===== src/rtl/switch_common_pkg.sv =====
// ---------------------------------------------------------------------------
// switch_common_pkg
// Shared constants and helpers for the switch datapath FIFOs.
// Revision: 1.0 - initial release
// ---------------------------------------------------------------------------
`default_nettype none

package switch_common_pkg;

  localparam int PKT_FIFO_DEFAULT_WIDTH = 8;
  // One 1518-byte frame plus margin.
  localparam int PKT_FIFO_DEFAULT_DEPTH = 2048;
  localparam int STAT_COUNT_WIDTH       = 16;

  // Difference of two wrapped pointers, reduced modulo 2**bits.
  function automatic logic [31:0] ptr_diff(input logic [31:0] a,
                                           input logic [31:0] b,
                                           input int unsigned bits);
    logic [31:0] mask;
    mask = (32'd1 << bits) - 32'd1;
    return (a - b) & mask;
  endfunction

endpackage

`default_nettype wire


===== src/rtl/packet_fifo_if.sv =====
// ---------------------------------------------------------------------------
// packet_fifo_if
// Write/read handshake and status bundle of the packet FIFO.
// master: writer/reader side, slave: the FIFO.
// Revision: 1.0 - initial release
// ---------------------------------------------------------------------------
`default_nettype none

interface packet_fifo_if #(
  parameter int WIDTH = 8,
  parameter int DEPTH = 16
);
  localparam int AW = $clog2(DEPTH);

  logic [WIDTH-1:0] write_data;
  logic             write_enable;
  logic             write_last;
  logic             write_drop;
  logic             read_enable;
  logic [WIDTH-1:0] read_data;
  logic             read_valid;
  logic             read_last;
  logic             is_empty;
  logic             is_full;
  logic             almost_full;
  logic [AW:0]      fill_level;
  logic [AW:0]      packet_count;

  modport master (
    output write_data, write_enable, write_last, write_drop, read_enable,
    input  read_data, read_valid, read_last, is_empty, is_full, almost_full,
           fill_level, packet_count
  );

  modport slave (
    input  write_data, write_enable, write_last, write_drop, read_enable,
    output read_data, read_valid, read_last, is_empty, is_full, almost_full,
           fill_level, packet_count
  );

endinterface

`default_nettype wire


===== src/rtl/packet_fifo_ram.sv =====
// ---------------------------------------------------------------------------
// packet_fifo_ram
// Simple dual-port RAM, synchronous write, registered read. Also exposes the
// "last" flag (top bit) at the read address combinationally so the FIFO can
// account for packet ends in the cycle a read is accepted.
// Revision: 1.0 - initial release
// ---------------------------------------------------------------------------
`default_nettype none

module packet_fifo_ram #(
  parameter int DW    = 9,
  parameter int DEPTH = 16,
  parameter int AW    = $clog2(DEPTH)
) (
  input  wire logic          clock,
  input  wire logic          reset_n,
  input  wire logic          wr_en,
  input  wire logic [AW-1:0] wr_addr,
  input  wire logic [DW-1:0] wr_data,
  input  wire logic          rd_en,
  input  wire logic [AW-1:0] rd_addr,
  output logic      [DW-1:0] rd_data,
  output logic               peek_last
);

  logic [DW-1:0] mem [DEPTH];

  // Storage array; contents are deliberately not reset.
  always_ff @(posedge clock) begin
    if (wr_en) mem[wr_addr] <= wr_data;
  end

  // Read register; holds its value when no read is accepted.
  always_ff @(posedge clock or negedge reset_n) begin
    if (!reset_n)   rd_data <= '0;
    else if (rd_en) rd_data <= mem[rd_addr];
  end

  assign peek_last = mem[rd_addr][DW-1];

endmodule

`default_nettype wire


===== src/rtl/packet_fifo.sv =====
// ---------------------------------------------------------------------------
// packet_fifo
// Store-and-forward packet FIFO. Words are written speculatively and become
// visible to the reader only when the packet's last word commits. A drop,
// or a packet that overflowed, rewinds the write pointer to the last commit.
// Optional statistics: define PACKET_FIFO_STATS_EN to add drop_count and
// overflow_seen outputs.
// Revision: 1.0 - initial release
// ---------------------------------------------------------------------------
`default_nettype none

module packet_fifo
  import switch_common_pkg::*;
#(
  parameter int WIDTH              = PKT_FIFO_DEFAULT_WIDTH,
  parameter int DEPTH              = 16,
  parameter int ALMOST_FULL_MARGIN = 2
) (
  input  wire logic   clock,
  input  wire logic   reset_n,
  packet_fifo_if.slave bus
`ifdef PACKET_FIFO_STATS_EN
  ,
  output logic [STAT_COUNT_WIDTH-1:0] drop_count,
  output logic                        overflow_seen
`endif
);

  localparam int          AW       = $clog2(DEPTH);
  localparam int          PW       = AW + 1;
  localparam logic [AW:0] DEPTH_W  = PW'(DEPTH);
  localparam logic [AW:0] MARGIN_W = PW'(ALMOST_FULL_MARGIN);

  logic [AW:0]  wr_ptr, commit_ptr, rd_ptr, packet_count_q, fill;
  logic         overflow, read_valid_q;
  logic         full, empty, wr_accept, lost, rewind, commit;
  logic         rd_accept, rd_is_last, pkt_dec;
  logic [WIDTH:0] rd_word;

  // Flags and per-cycle control decisions from the registered pointers.
  always_comb begin
    fill      = PW'(ptr_diff(32'(wr_ptr), 32'(rd_ptr), PW));
    full      = (fill == DEPTH_W);
    empty     = (rd_ptr == commit_ptr);
    wr_accept = bus.write_enable & ~full & ~bus.write_drop;
    lost      = bus.write_enable & full & ~bus.write_drop;
    // A last word arriving while full truncates the packet just like a
    // word lost earlier, so it rewinds too.
    rewind    = bus.write_drop |
                (bus.write_enable & bus.write_last & (overflow | full));
    commit    = wr_accept & bus.write_last & ~overflow;
    rd_accept = bus.read_enable & ~empty;
    pkt_dec   = rd_accept & rd_is_last;
  end

  // Pointer, packet counter and overflow state.
  always_ff @(posedge clock or negedge reset_n) begin
    if (!reset_n) begin
      wr_ptr         <= '0;
      commit_ptr     <= '0;
      rd_ptr         <= '0;
      packet_count_q <= '0;
      overflow       <= 1'b0;
      read_valid_q   <= 1'b0;
    end else begin
      if (rewind)         wr_ptr <= commit_ptr;
      else if (wr_accept) wr_ptr <= wr_ptr + 1'b1;

      if (commit)    commit_ptr <= wr_ptr + 1'b1;
      if (rd_accept) rd_ptr     <= rd_ptr + 1'b1;

      if (rewind)    overflow <= 1'b0;
      else if (lost) overflow <= 1'b1;

      if (commit && !pkt_dec)      packet_count_q <= packet_count_q + 1'b1;
      else if (!commit && pkt_dec) packet_count_q <= packet_count_q - 1'b1;

      read_valid_q <= rd_accept;
    end
  end

  packet_fifo_ram #(
    .DW    (WIDTH + 1),
    .DEPTH (DEPTH),
    .AW    (AW)
  ) u_ram (
    .clock     (clock),
    .reset_n   (reset_n),
    .wr_en     (wr_accept),
    .wr_addr   (wr_ptr[AW-1:0]),
    .wr_data   ({bus.write_last, bus.write_data}),
    .rd_en     (rd_accept),
    .rd_addr   (rd_ptr[AW-1:0]),
    .rd_data   (rd_word),
    .peek_last (rd_is_last)
  );

  assign bus.read_data    = rd_word[WIDTH-1:0];
  assign bus.read_last    = rd_word[WIDTH];
  assign bus.read_valid   = read_valid_q;
  assign bus.is_empty     = empty;
  assign bus.is_full      = full;
  assign bus.almost_full  = ((DEPTH_W - fill) <= MARGIN_W);
  assign bus.fill_level   = fill;
  assign bus.packet_count = packet_count_q;

`ifdef PACKET_FIFO_STATS_EN
  // Saturating count of rewinds that discarded words; sticky overflow flag.
  always_ff @(posedge clock or negedge reset_n) begin
    if (!reset_n) begin
      drop_count    <= '0;
      overflow_seen <= 1'b0;
    end else begin
      if (rewind && (wr_ptr != commit_ptr) && (drop_count != '1))
        drop_count <= drop_count + STAT_COUNT_WIDTH'(1);
      if (lost) overflow_seen <= 1'b1;
    end
  end
`endif

endmodule

`default_nettype wire


===== src/flat_wrapper.sv =====
// flat-port wrapper written by rule: the top's interface ports become plain ports
module packet_fifo_flat import switch_common_pkg::*;
#(
  parameter int WIDTH              = PKT_FIFO_DEFAULT_WIDTH,
  parameter int DEPTH              = 16,
  parameter int ALMOST_FULL_MARGIN = 2
)
  (clock, reset_n, bus_write_data, bus_write_enable, bus_write_last, bus_write_drop, bus_read_enable, bus_read_data, bus_read_valid, bus_read_last, bus_is_empty, bus_is_full, bus_almost_full, bus_fill_level, bus_packet_count);
  packet_fifo_if #(.WIDTH(WIDTH), .DEPTH(DEPTH)) bus_i ();
  input  wire logic clock;
  input  wire logic reset_n;
  input wire logic [$bits(bus_i.write_data)-1:0] bus_write_data;
  input wire logic [$bits(bus_i.write_enable)-1:0] bus_write_enable;
  input wire logic [$bits(bus_i.write_last)-1:0] bus_write_last;
  input wire logic [$bits(bus_i.write_drop)-1:0] bus_write_drop;
  input wire logic [$bits(bus_i.read_enable)-1:0] bus_read_enable;
  output wire logic [$bits(bus_i.read_data)-1:0] bus_read_data;
  output wire logic [$bits(bus_i.read_valid)-1:0] bus_read_valid;
  output wire logic [$bits(bus_i.read_last)-1:0] bus_read_last;
  output wire logic [$bits(bus_i.is_empty)-1:0] bus_is_empty;
  output wire logic [$bits(bus_i.is_full)-1:0] bus_is_full;
  output wire logic [$bits(bus_i.almost_full)-1:0] bus_almost_full;
  output wire logic [$bits(bus_i.fill_level)-1:0] bus_fill_level;
  output wire logic [$bits(bus_i.packet_count)-1:0] bus_packet_count;
  assign bus_i.write_data = bus_write_data;
  assign bus_i.write_enable = bus_write_enable;
  assign bus_i.write_last = bus_write_last;
  assign bus_i.write_drop = bus_write_drop;
  assign bus_i.read_enable = bus_read_enable;
  assign bus_read_data = bus_i.read_data;
  assign bus_read_valid = bus_i.read_valid;
  assign bus_read_last = bus_i.read_last;
  assign bus_is_empty = bus_i.is_empty;
  assign bus_is_full = bus_i.is_full;
  assign bus_almost_full = bus_i.almost_full;
  assign bus_fill_level = bus_i.fill_level;
  assign bus_packet_count = bus_i.packet_count;
  packet_fifo #(.WIDTH(WIDTH), .DEPTH(DEPTH), .ALMOST_FULL_MARGIN(ALMOST_FULL_MARGIN)) u_core (.clock(clock), .reset_n(reset_n), .bus(bus_i));
endmodule

===== config.mk =====
export PLATFORM = ihp-sg13g2
export DESIGN_NAME = packet_fifo_flat
export DESIGN_NICKNAME = d
export VERILOG_FILES = /design/src/rtl/switch_common_pkg.sv /design/src/rtl/packet_fifo_if.sv /design/src/rtl/packet_fifo_ram.sv /design/src/rtl/packet_fifo.sv /design/src/flat_wrapper.sv
export SDC_FILE = /design/constraint.sdc
export NUM_CORES = 1
export LEC_CHECK = 0
export ABC_AREA = 1
export BUFFER_PORTS_ARGS = -buffer_cell sg13g2_buf_4
export CORE_ASPECT_RATIO = 1.1
export CORE_MARGIN = 20
export CORE_UTILIZATION = 55
export DETAILED_ROUTE_END_ITERATION = 10
export PLACE_DENSITY_LB_ADDON = 0.1
export SYNTH_ARGS = -nofsm -noshare
export SYNTH_HDL_FRONTEND = slang
export SYNTH_SLANG_ARGS = --single-unit

===== constraint.sdc =====
create_clock -name clock -period 2.2 [get_ports clock]
set_clock_uncertainty 0.15 [all_clocks]
set_input_delay 0.22 -clock clock [delete_from_list [all_inputs] [get_ports clock]]
set_output_delay 0.22 -clock clock [all_outputs]
set_load 0.1 [all_outputs]

==> results of run 1 <==
==> final cells by class <==
| cell class | count | share of cell area (%) |
|---|---|---|
| clock buffer | 49 | 7.87 |
| clock inverter | 15 | 0.427 |
| inverter | 44 | 1.52 |
| multi-input combinational | 653 | 30.7 |
| sequential | 175 | 44.9 |
| tie | 144 | 5.47 |
| timing repair buffer | 176 | 9.13 |
==> cell usage after synthesis (all sizes together) <==
| library cell | number | area [um2] |
|---|---|---|
| inv | 44 | 274 |
| a21o | 9 | 114 |
| or2 | 1 | 9.07 |
| buf | 75 | 858 |
| nand3 | 56 | 508 |
| xnor2 | 13 | 189 |
| a21oi | 38 | 350 |
| xor2 | 8 | 116 |
| a221oi | 14 | 203 |
| and2 | 2 | 18.1 |
| nand2 | 218 | 1630 |
| nor2 | 41 | 305 |
| nor4 | 2 | 21.8 |
| nor3 | 5 | 45.4 |
| mux2 | 3 | 54.4 |
| nand3b | 2 | 25.4 |
| nor2b | 3 | 27.2 |
| a22oi | 11 | 119 |
| nand4 | 1 | 10.9 |
| nand2b | 43 | 390 |
| tiehi | 1 | 7.26 |
| o21ai | 183 | 1660 |
| dfrbpq | 175 | 8570 |
==> worst register-to-register path, stage delays in order, from the launching register on <==
cell and delay [ns]:
dfrbpq_1 0.24, nand2_2 0.10, a21oi_2 0.10, nand2_2 0.07
nand3_1 0.06, nand2_1 0.06, nand2_1 0.05, nand2_2 0.07
nand2_2 0.05, nand2_1 0.08, inv_1 0.08, nand2_2 0.11
nor2_2 0.12, nand2_1 0.27, buf_1 0.22, o21ai_1 0.12
==> state kept, by name, summed over array words and instances, names as in the netlist <==
register                 flops
u_core.bus.packet_count      5
u_core.u_ram.rd_data         9
u_core.commit_ptr            5
u_core.wr_ptr                5
u_core.u_ram.mem           144
u_core.rd_ptr                5
u_core.bus.read_valid        1
u_core.overflow              1
==> timing repair <==
| action | CTS | global route |
|---|---|---|
| endpoints found under the setup margin | 1 | 111 |
| resized for setup | 1 | 21 |
| gates cloned | 0 | 0 |
| hold endpoints to repair | 25 | 0 |
| hold buffers | 11 | 0 |
| pin swaps | 0 | 5 |
| setup buffers | 0 | 16 |
==> cells by family after synthesis <==
| logic type | Yosys count | share of synthesized area, % |
|---|---|---|
| muxes | 3 | 0.351 |
| DFF | 175 | 55.3 |
| buffers and inverters | 119 | 7.30 |
| xor gates and xnor gates | 21 | 1.97 |
| AOI/OAI and AO/OA | 255 | 15.8 |
| other | 1 | 0.0468 |
| and+or+nand+nor | 374 | 19.3 |
==> cells in the final DEF, fill, tap and decap left out, types with 13 or more instances in the layout <==
cell,synthesis,layout
nand2_1,206,199
o21ai_1,183,183
dfrbpq_1,175,173
tiehi,1,144
buf_1,32,110
nand3_1,56,56
inv_1,39,51
nand2b_1,43,43
buf_4,26,41
a21oi_1,37,36
buf_8,4,36
nor2_1,39,34
nand2_2,12,19
buf_16,1,16
a221oi_1,14,14
xnor2_1,13,13
==> power by group <==
part	switching [mW]	internal, mW	total (mW)
clock network	1.05	2.18	3.22
logic	2.97	1.47	4.44
registers	0.466	5.95	6.42
total	4.48	9.60	14.1
==> layer usage <==
| layer | GRT usage (%) | vias up | share of wire (%) |
|---|---|---|---|
| Metal4 | 0.150 | 2 | 4.2 |
| Metal3 | 15.3 | 216 | 43 |
| Metal1 | - | 3765 | - |
| Metal5 | 0 | - | 0.016 |
| Metal2 | 24.8 | 3312 | 52 |
==> final timing paths <==
kind	startpoint	to	slack [ns]
min in group asynchronous	reset_n	u_core.overflow	0.27
hold / removal	bus_write_data[7]	u_core.u_ram.mem[12][7]	0.04
hold reg to reg	u_core.u_ram.mem[13][5]	u_core.u_ram.mem[13][5]	0.14
setup / recovery	u_core.rd_ptr[0]	u_core.u_ram.mem[11][6]	0.13
setup reg to reg	u_core.rd_ptr[0]	u_core.u_ram.mem[11][6]	0.13
max in group asynchronous	reset_n	u_core.u_ram.rd_data[0]	1.09
==> flow_metrics.env, run 1 <==
export IMPL_outcome="complete, but fails checks"
export IMPL_violations="fanout limit"
export IMPL_max_freq_mhz=484
export IMPL_avgSynthCellArea_um2=16.4
export IMPL_crit_family="simple AND/OR/NAND/NOR gates"
export IMPL_leakagePower_nw=625
export IMPL_critPathMaxStageDelay_ns=0.27
export IMPL_drc=0
export IMPL_drive_above_1_share_pct=11.5
export IMPL_worstPathRequired_ns=2.29
export IMPL_cpMostUsedCell="nand2_2"
export IMPL_die_w_um=200
export IMPL_area_growth_pct=23.2
export IMPL_netlist_instances=948
export IMPL_placed_cells=1165
export IMPL_drv_fanout=1
export IMPL_holdPathStages=3
export IMPL_worst_path_buf_inv=2
export IMPL_pre_cts_ws_ns=0.0377
export IMPL_power_density_nw_per_um2=737
export IMPL_end_kind="flop"
export IMPL_metal2_length_mm=16.7
export IMPL_cp_max_fo=8
export IMPL_cts_tree="built"
export IMPL_crit_chain="nand2_2 -> a21oi_2 -> nand2_2 -> nand3_1 -> nand2_1 -> nand2_1 -> nand2_2 -> nand2_2 -> nand2_1 -> inv_1 -> nand2_2 -> nor2_2 -> nand2_1 -> buf_1 -> o21ai_1"
export IMPL_ys_types=33
export IMPL_dieArea_um2=43200
export IMPL_clock_path_buffers=3
export IMPL_ys_ff_latch=175
export IMPL_h_tree_depth=5
export IMPL_start_util_pct=57.0
export IMPL_dr_wl_metal3_mm=13.9
export IMPL_drt_iter0_drc=356
export IMPL_fin_crit_ns=2.07
export IMPL_ir_drop_v=0.0272
export IMPL_cts_sinks=175
export IMPL_hold_viol_final=0
export IMPL_path_clk_slew_ns=0.03
export IMPL_clkLatencyLatePin_ns=0.38
export IMPL_antenna_found_initial=0
export IMPL_slew_headroom_pct=86.2
export IMPL_cts_inserted_buffers=49
export IMPL_drv_slew=0
export IMPL_grt_pass1_vias=7155
export IMPL_yosysWarningCount=1
export IMPL_num_vias=7295
export IMPL_placedInstanceArea_um2=17100
export IMPL_rr_worst_depth=15
export IMPL_start_kind="flop"
export IMPL_grt_start_max_net_pins=17
export IMPL_layout_nets=1257
export IMPL_postRouteAntennaNets=0
export IMPL_cts_root_buf="buf_8"
export IMPL_worstMarginPinSlew_ns=0.347
export IMPL_maxCapViolations=0
export IMPL_fin_setup_tns_ns=0
export IMPL_rsz0062_at_grt="true"
export IMPL_yosysSeqAreaShare_pct=55.3
export IMPL_setup_ws_ns=0.135
export IMPL_finalPower_mw=14.1
export IMPL_stdcell_count=1256
export IMPL_hold_worst_slack_ns=0.0361
export IMPL_fp_dieH_um=216
export IMPL_design_area_um2=19100
export IMPL_io_buffers=36
export IMPL_ff_latch_area_um2=8580
export IMPL_taps=0
export IMPL_route_final_wire_length_mm=31.9
export IMPL_antennaDiodeCount=0
export IMPL_metal4WireLength_mm=1.33
export IMPL_num_rows=45
export IMPL_synth_area_um2=15500
export IMPL_final_setup_viol_count=0
export IMPL_multiInputGateArea_um2=5860
export IMPL_dp_hpwl_mm=23.8
export IMPL_core_area_um2=27200
export IMPL_grt_usage_pct=9.84
export IMPL_place_congestion=0.464
export IMPL_slowest_stage="nand2_1"
export IMPL_fin_crit_sh_pct=93.9
export IMPL_critPathArrivalTime_ns=2.15
export IMPL_grt_pass1_wl_mm=49.2
export IMPL_nFillCells=1313
export IMPL_grt_overflow_total=0
export IMPL_dr_pass1_iters=4
export IMPL_utilization_pct=70.3
export IMPL_via_per_inst=5.81
export IMPL_cp_depth=15
export IMPL_ios=37
export IMPL_hold_path_class="input port to flop"
export IMPL_crit_type="flop to flop"
export IMPL_avgRoutedWirePerCell_um=25.4
(Power assumes the default switching activity.)
==> inputs of run 2 (changes only) <==
==> constraint.sdc (replaced) <==
create_clock -name clock -period 2.3 [get_ports clock]
set_clock_uncertainty 0.15 [all_clocks]
set_input_delay 0.23 -clock clock [delete_from_list [all_inputs] [get_ports clock]]
set_output_delay 0.23 -clock clock [all_outputs]
set_load 0.1 [all_outputs]
==> flow_metrics.env, run 2 (synthesized netlist as in run 1, its figures left out) <==
export IMPL_outcome="complete, but fails checks"
export IMPL_violations="fanout limit"
export IMPL_holdCritStartpoint="bus_write_drop"
export IMPL_hold_viol_final=0
export IMPL_dp_hpwl_mm=22.5
export IMPL_nFillCells=1347
export IMPL_crit_chain="inv_8 -> nand2_2 -> a21oi_2 -> nand2_2 -> nand3_1 -> nand2_1 -> nand2_1 -> nand2_2 -> nand2_2 -> nand2_2 -> inv_1 -> nand2_2 -> nor3_1 -> buf_1 -> nand2_1 -> buf_1 -> o21ai_1"
export IMPL_start_kind="flop"
export IMPL_fin_crit_sh_pct=92.7
export IMPL_drt_iter0_drc=367
export IMPL_largest_register_ffs=144
export IMPL_cpMostUsedCell="nand2_2"
export IMPL_layout_nets=1236
export IMPL_min_to="u_core.overflow"
export IMPL_grt_pass1_wl_mm=47.2
export IMPL_placedInstanceArea_um2=17000
export IMPL_holdPathStages=4
export IMPL_route_final_wire_length_mm=30.3
export IMPL_grt_start_max_net_pins=17
export IMPL_drv_fanout=1
export IMPL_die_w_um=200
export IMPL_drv_slew=0
export IMPL_cts_root_buf="buf_8"
export IMPL_regMostFlops="u_core.u_ram.mem"
export IMPL_design_area_um2=18800
export IMPL_ff_latch_area_um2=8580
export IMPL_clkLatencyLatePin_ns=0.37
export IMPL_final_setup_viol_count=0
export IMPL_finalPower_mw=13.4
export IMPL_grt_pass1_vias=7109
export IMPL_slew_headroom_pct=87.4
export IMPL_num_rows=45
export IMPL_ir_drop_v=0.0442
export IMPL_cts_inserted_buffers=49
export IMPL_crit_type="flop to flop"
export IMPL_reg2reg_slack_ns=0.17
export IMPL_cp_max_fo=8
export IMPL_slowest_stage="dfrbpq_2"
export IMPL_crit_family="simple AND/OR/NAND/NOR gates"
export IMPL_fin_crit_ns=2.13
export IMPL_dr_pass1_iters=4
export IMPL_avgRoutedWirePerCell_um=24.6
export IMPL_fp_dieH_um=216
export IMPL_rr_worst_depth=17
export IMPL_start_util_pct=57.0
export IMPL_area_growth_pct=21.4
export IMPL_dieArea_um2=43200
export IMPL_num_vias=7171
export IMPL_end_kind="flop"
export IMPL_worstPathRequired_ns=2.39
export IMPL_cts_sinks=175
export IMPL_path_clk_slew_ns=0.03
export IMPL_hold_worst_slack_ns=0.0845
export IMPL_power_density_nw_per_um2=711
export IMPL_worstMarginPinSlew_ns=0.316
export IMPL_postRouteAntennaNets=0
export IMPL_leakagePower_nw=632
export IMPL_drive_above_1_share_pct=10.6
export IMPL_taps=0
export IMPL_r2r_end="u_core.u_ram.mem[14][1]"
export IMPL_clock_path_buffers=3
export IMPL_layout_commonest_cell="nand2_1"
export IMPL_h_tree_depth=5
export IMPL_drc=0
export IMPL_hold_path_class="input port to flop"
export IMPL_mostFrequentLayoutCells="nand2_1, o21ai_1, dfrbpq_1, tiehi, buf_1"
export IMPL_core_area_um2=27200
export IMPL_reg2reg_from="u_core.wr_ptr[0]"
export IMPL_ios=37
export IMPL_maxCapViolations=0
export IMPL_place_congestion=0.470
export IMPL_grt_overflow_total=0
export IMPL_cts_tree="built"
export IMPL_io_buffers=36
export IMPL_grt_usage_pct=9.38
export IMPL_max_freq_mhz=469
export IMPL_antenna_found_initial=0
export IMPL_multiInputGateArea_um2=5830
export IMPL_antennaDiodeCount=0
export IMPL_worst_path_buf_inv=4
export IMPL_critPathMaxStageDelay_ns=0.23
export IMPL_critPathArrivalTime_ns=2.22
export IMPL_largestRegisters="u_core.u_ram.mem: 144 flops, u_core.u_ram.rd_data: 9 flops"
export IMPL_via_per_inst=5.81
export IMPL_rsz0062_at_grt="false"
## run 2: cell count changes in the layout (fill, tap and decap cells not counted)
cell,delta
nor3_1,+2
nor3_2,-2
dfrbpq_1,-1
nand2_2,-3
dlygate4sd3_1,-1
buf_8,-3
dfrbpq_2,+1
nor2_2,-3
buf_1,-13
nand2_1,+3
buf_4,-4
nor2_1,+3
## run 2: cell type report
class | instances | share of cell area, %
Inverter | 44 | 1.54
Timing Repair Buffer | 155 | 7.99
Multi-Input combinational cell | 653 | 30.9
Tie cell | 144 | 5.55
Clock inverter | 15 | 0.434
Clock buffer | 49 | 7.99
Sequential cell | 175 | 45.6
## run 2: worst max path at each step
stage / startpoint / endpoint / slack (ns) / cells after the start
after global routing: u_core.wr_ptr[1] / u_core.u_ram.mem[14][3] / 0.0009 / 17
after global placement: u_core.rd_ptr[0] / u_core.bus.packet_count[4] / 0.03 / 15
after detailed placement: u_core.rd_ptr[0] / u_core.bus.packet_count[4] / 0.02 / 16
final: u_core.wr_ptr[0] / u_core.u_ram.mem[14][1] / 0.17 / 17
after floorplan: u_core.wr_ptr[0] / bus_almost_full / -0.26 / 9
after CTS: u_core.rd_ptr[0] / u_core.bus.packet_count[4] / 0.07 / 17
## run 2: worst register-to-register path, stage by stage (launching register included)
cell,delay [ns]
dfrbpq_2,0.23
inv_8,0.03
nand2_2,0.06
a21oi_2,0.09
nand2_2,0.07
nand3_1,0.06
nand2_1,0.06
nand2_1,0.05
nand2_2,0.08
nand2_2,0.10
nand2_2,0.07
inv_1,0.06
nand2_2,0.08
nor3_1,0.10
buf_1,0.16
nand2_1,0.23
buf_1,0.21
o21ai_1,0.11
## run 2: where the power goes
part	total (mW)	switching, mW	internal [mW]
clock network	3.10	1.01	2.08
registers	6.14	0.448	5.69
logic	4.15	2.78	1.37
## run 2: metal layers
layer	global-route usage [%]	wire length (um)	vias up
Metal4	0.0899	1050	0
Metal2	23.7	16300	3302
Metal1	-	-	3709
Metal5	0	0	-
Metal3	14.6	13000	160
## run 2: repair_timing
| action | CTS | global route |
|---|---|---|
| resized for setup | 2 | 9 |
| setup buffers | 0 | 2 |
| hold endpoints to repair | 27 | 0 |
| pin swaps | 0 | 1 |
| setup endpoints to repair | 1 | 38 |
| hold buffers | 10 | 0 |
## run 2: per-stage QoR
| stage | utilization [%] | cells | TNS, ns | setup WS [ns] |
|---|---|---|---|---|
| 2_1_floorplan | - | 1091 | -10.82 | -0.262 |
| 3_3_place_gp | 62.6 | 1159 | 0 | 0.0273 |
| 3_5_place_dp | 62.6 | 1159 | 0 | 0.0200 |
| 4_1_cts | 69.1 | 1233 | 0 | 0.0742 |
| 5_1_grt | 69.3 | 1235 | 0 | 0.000883 |
| 6_report | 69.3 | 1235 | 0 | 0.169 |
==> inputs of run 3 (changes only) <==
--- a/config.mk
+++ b/config.mk
@@ -5,13 +5,14 @@
 export SDC_FILE = /design/constraint.sdc
 export NUM_CORES = 1
 export LEC_CHECK = 0
-export ABC_AREA = 1
 export BUFFER_PORTS_ARGS = -buffer_cell sg13g2_buf_4
 export CORE_ASPECT_RATIO = 1.1
 export CORE_MARGIN = 20
 export CORE_UTILIZATION = 55
+export CTS_BUF_LIST = sg13g2_buf_4
 export DETAILED_ROUTE_END_ITERATION = 10
 export PLACE_DENSITY_LB_ADDON = 0.1
 export SYNTH_ARGS = -nofsm -noshare
 export SYNTH_HDL_FRONTEND = slang
+export SYNTH_HIERARCHICAL = 1
 export SYNTH_SLANG_ARGS = --single-unit
==> flow_metrics.env, run 3 <==
export IMPL_drive_above_1_share_pct=11.9
export IMPL_rsz0062_at_grt="false"
export IMPL_fp_dieH_um=217
export IMPL_power_density_nw_per_um2=656
export IMPL_synth_area_um2=15800
export IMPL_crit_chain="buf_1 -> buf_1 -> buf_1 -> mux4_1 -> mux2_1 -> a22oi_1 -> o21ai_1"
export IMPL_drv_slew=0
export IMPL_die_w_um=201
export IMPL_antennaDiodeCount=0
export IMPL_start_util_pct=56.3
export IMPL_clkLatencyLatePin_ns=0.40
export IMPL_drc=0
export IMPL_yosys_area_share_simple_pct=5.23
export IMPL_yosysTopAreaCell="dfrbpq_1"
export IMPL_critPathArrivalTime_ns=2.30
export IMPL_violations="fanout limit"
export IMPL_netlist_instances=633
export IMPL_grt_pass1_vias=5804
export IMPL_startpoint="u_core/rd_ptr[0]"
export IMPL_hold_viol_final=0
export IMPL_drt_iter0_drc=245
export IMPL_fin_setup_tns_ns=0
export IMPL_start_kind="flop"
export IMPL_critPathMaxStageDelay_ns=0.39
export IMPL_synth_mux_area_share_pct=29.4
export IMPL_drv_fanout=1
export IMPL_worstMarginPinSlew_ns=0.449
export IMPL_stdcell_count=914
export IMPL_io_buffers=36
export IMPL_taps=0
export IMPL_grt_start_max_net_pins=17
export IMPL_fin_crit_ns=2.17
export IMPL_synth_compound_area_share_pct=2.44
export IMPL_h_tree_depth=5
export IMPL_cts_inserted_buffers=49
export IMPL_ys_types=34
export IMPL_slowest_stage="buf_1"
export IMPL_antenna_found_initial=0
export IMPL_path_clk_slew_ns=0.05
export IMPL_yosysSeqAreaShare_pct=54.4
export IMPL_ys_ff_latch=175
export IMPL_yosysMostFrequentCell="mux2_1"
export IMPL_grt_usage_pct=8.32
export IMPL_ios=37
export IMPL_area_growth_pct=15.4
export IMPL_cts_tree="built"
export IMPL_route_final_wire_length_mm=26.6
export IMPL_place_congestion=0.484
export IMPL_synth_xor_xnor_area_share_pct=2.76
export IMPL_avgSynthCellArea_um2=24.9
export IMPL_slew_headroom_pct=82.1
export IMPL_dieArea_um2=43800
export IMPL_cts_sinks=175
export IMPL_largest_register_ffs=144
export IMPL_dr_pass1_iters=4
export IMPL_grt_pass1_wl_mm=41.3
export IMPL_layout_commonest_cell="mux2_1"
export IMPL_largestRegisters="u_core/u_ram/mem: 144 flops, u_core/u_ram/rd_data: 9 flops"
export IMPL_maxCapViolations=0
export IMPL_end_kind="flop"
export IMPL_crit_type="flop to flop"
export IMPL_postRouteAntennaNets=0
export IMPL_regMostFlops="u_core/u_ram/mem"
export IMPL_dr_wl_metal3_mm=11.3
export IMPL_metal2_length_mm=14.6
export IMPL_cp_max_fo=8
export IMPL_max_freq_mhz=461
export IMPL_num_rows=46
export IMPL_yosysWarningCount=5
export IMPL_ir_drop_v=0.00505
export IMPL_holdCritStartpoint="bus_write_drop"
export IMPL_clock_path_buffers=3
export IMPL_nFillCells=1288
export IMPL_synth_ff_type="dfrbpq_1"
export IMPL_outcome="complete, but fails checks"
export IMPL_hold_path_class="input port to flop"
export IMPL_placed_cells=834
export IMPL_cts_root_buf="buf_4"
export IMPL_final_setup_viol_count=0
export IMPL_layout_nets=915
export IMPL_num_vias=5386
export IMPL_via_per_inst=5.89
export IMPL_synth_comb_area_leader="multiplexers"
export IMPL_dp_hpwl_mm=19.7
export IMPL_avgRoutedWirePerCell_um=29.1
export IMPL_fin_crit_sh_pct=94.4
export IMPL_yosys_top_cells_area="dfrbpq_1, mux2_1, mux4_1"
export IMPL_mostFrequentLayoutCells="mux2_1, dfrbpq_1, tiehi, buf_4, buf_1"
export IMPL_reg2reg_from="u_core/rd_ptr[0]"
export IMPL_metal4WireLength_um=654
export IMPL_worstPathRequired_ns=2.43
export IMPL_cpMostUsedCell="buf_1"
export IMPL_grt_overflow_total=0
export IMPL_synth_top_cell_area_share_pct=54.4
export IMPL_core_area_um2=28000
export IMPL_multiInputGateArea_um2=6290
export IMPL_leakagePower_nw=726
export IMPL_ff_latch_area_um2=8580
export IMPL_synth_common_cells="mux2_1, dfrbpq_1, mux4_1"
## run 3: cell types whose count changed after synthesis, sizes merged, moves of 8 or more
cell,before,now
a21oi,38,9
nand2b,43,7
mux4,0,29
nor2,41,20
inv,44,14
xor2,8,16
nand2,218,21
o21ai,183,19
buf,75,60
a21o,9,1
a221oi,14,1
nand3,56,7
mux2,3,194
## run 3: cell type report
class	instances	area share (%)
inverter	14	0.419
clock buffer	49	3.91
multi-input combinational	383	34.6
timing repair buffer	134	7.72
sequential	175	47.2
clock inverter	15	0.449
tie	144	5.75
## run 3: path summary, 6_finish.rpt
| path | endpoint | slack (ns) | depth (start not counted) |
|---|---|---|---|
| max in group asynchronous | u_core/rd_ptr[2] | 1.29 | 4 |
| min in group asynchronous | u_core/commit_ptr[1] | 0.26 | 2 |
| setup / recovery | u_core/u_ram/rd_data[7] | 0.13 | 7 |
| setup reg to reg | u_core/u_ram/rd_data[7] | 0.13 | 7 |
| hold reg to reg | u_core/bus.packet_count[4] | 0.14 | 1 |
| hold / removal | u_core/overflow | 0.06 | 4 |
## run 3: where the power goes
| part | internal, mW | switching, mW |
|---|---|---|
| clock network | 0.799 | 0.757 |
| registers | 5.64 | 0.430 |
| logic | 2.06 | 2.24 |
| total | 8.50 | 3.43 |
## run 3: per-layer routing
metal,GRT usage [%],vias up,part of all wire (%)
Metal1,-,2817,-
Metal2,21.2,2467,55
Metal3,12.7,99,43
Metal4,0.218,3,2.5
Metal5,0,-,0.023
## run 3: cell families (layout without fill, tap and decap cells)
kind of cell,count (synthesis),count (layout)
compound gates,39,39
xor+xnor,30,30
buf+inv,74,212
flops,175,175
mux,223,223
other cells,1,144
simple gates,91,91
## run 3: per-stage QoR
stage | worst slack (ns) | instance area [um2] | hold WS (ns) | utilization [%] | power [mW]
after floorplan | -0.0232 | 16800 | 0.130 | - | 9.59
after global placement | 0.142 | 17100 | 0.126 | 61.3 | 10.3
after detailed placement | 0.136 | 17100 | 0.130 | 61.3 | 10.4
after CTS | 0.128 | 18100 | 0.0359 | 64.9 | 12.0
after global routing | 0.00637 | 18200 | 0.0210 | 65.0 | 12.4
final | 0.130 | 18200 | 0.0638 | 65.0 | 11.9
## run 3: repair_timing
item / 4_1_cts / 5_1_grt
gates resized for setup: 0 / 4
setup buffers: 0 / 4
hold endpoints to repair: 42 / 0
hold buffers: 12 / 0
endpoints found under the setup margin: 0 / 116
## run 3: worst max-delay path: cells and delay by family, from the launching register on
kind | cells | cell delay, ns
muxes | 2 | 0.47
AOI/OAI and AO/OA | 2 | 0.15
DFF | 1 | 0.21
buffers and inverters | 3 | 1.05
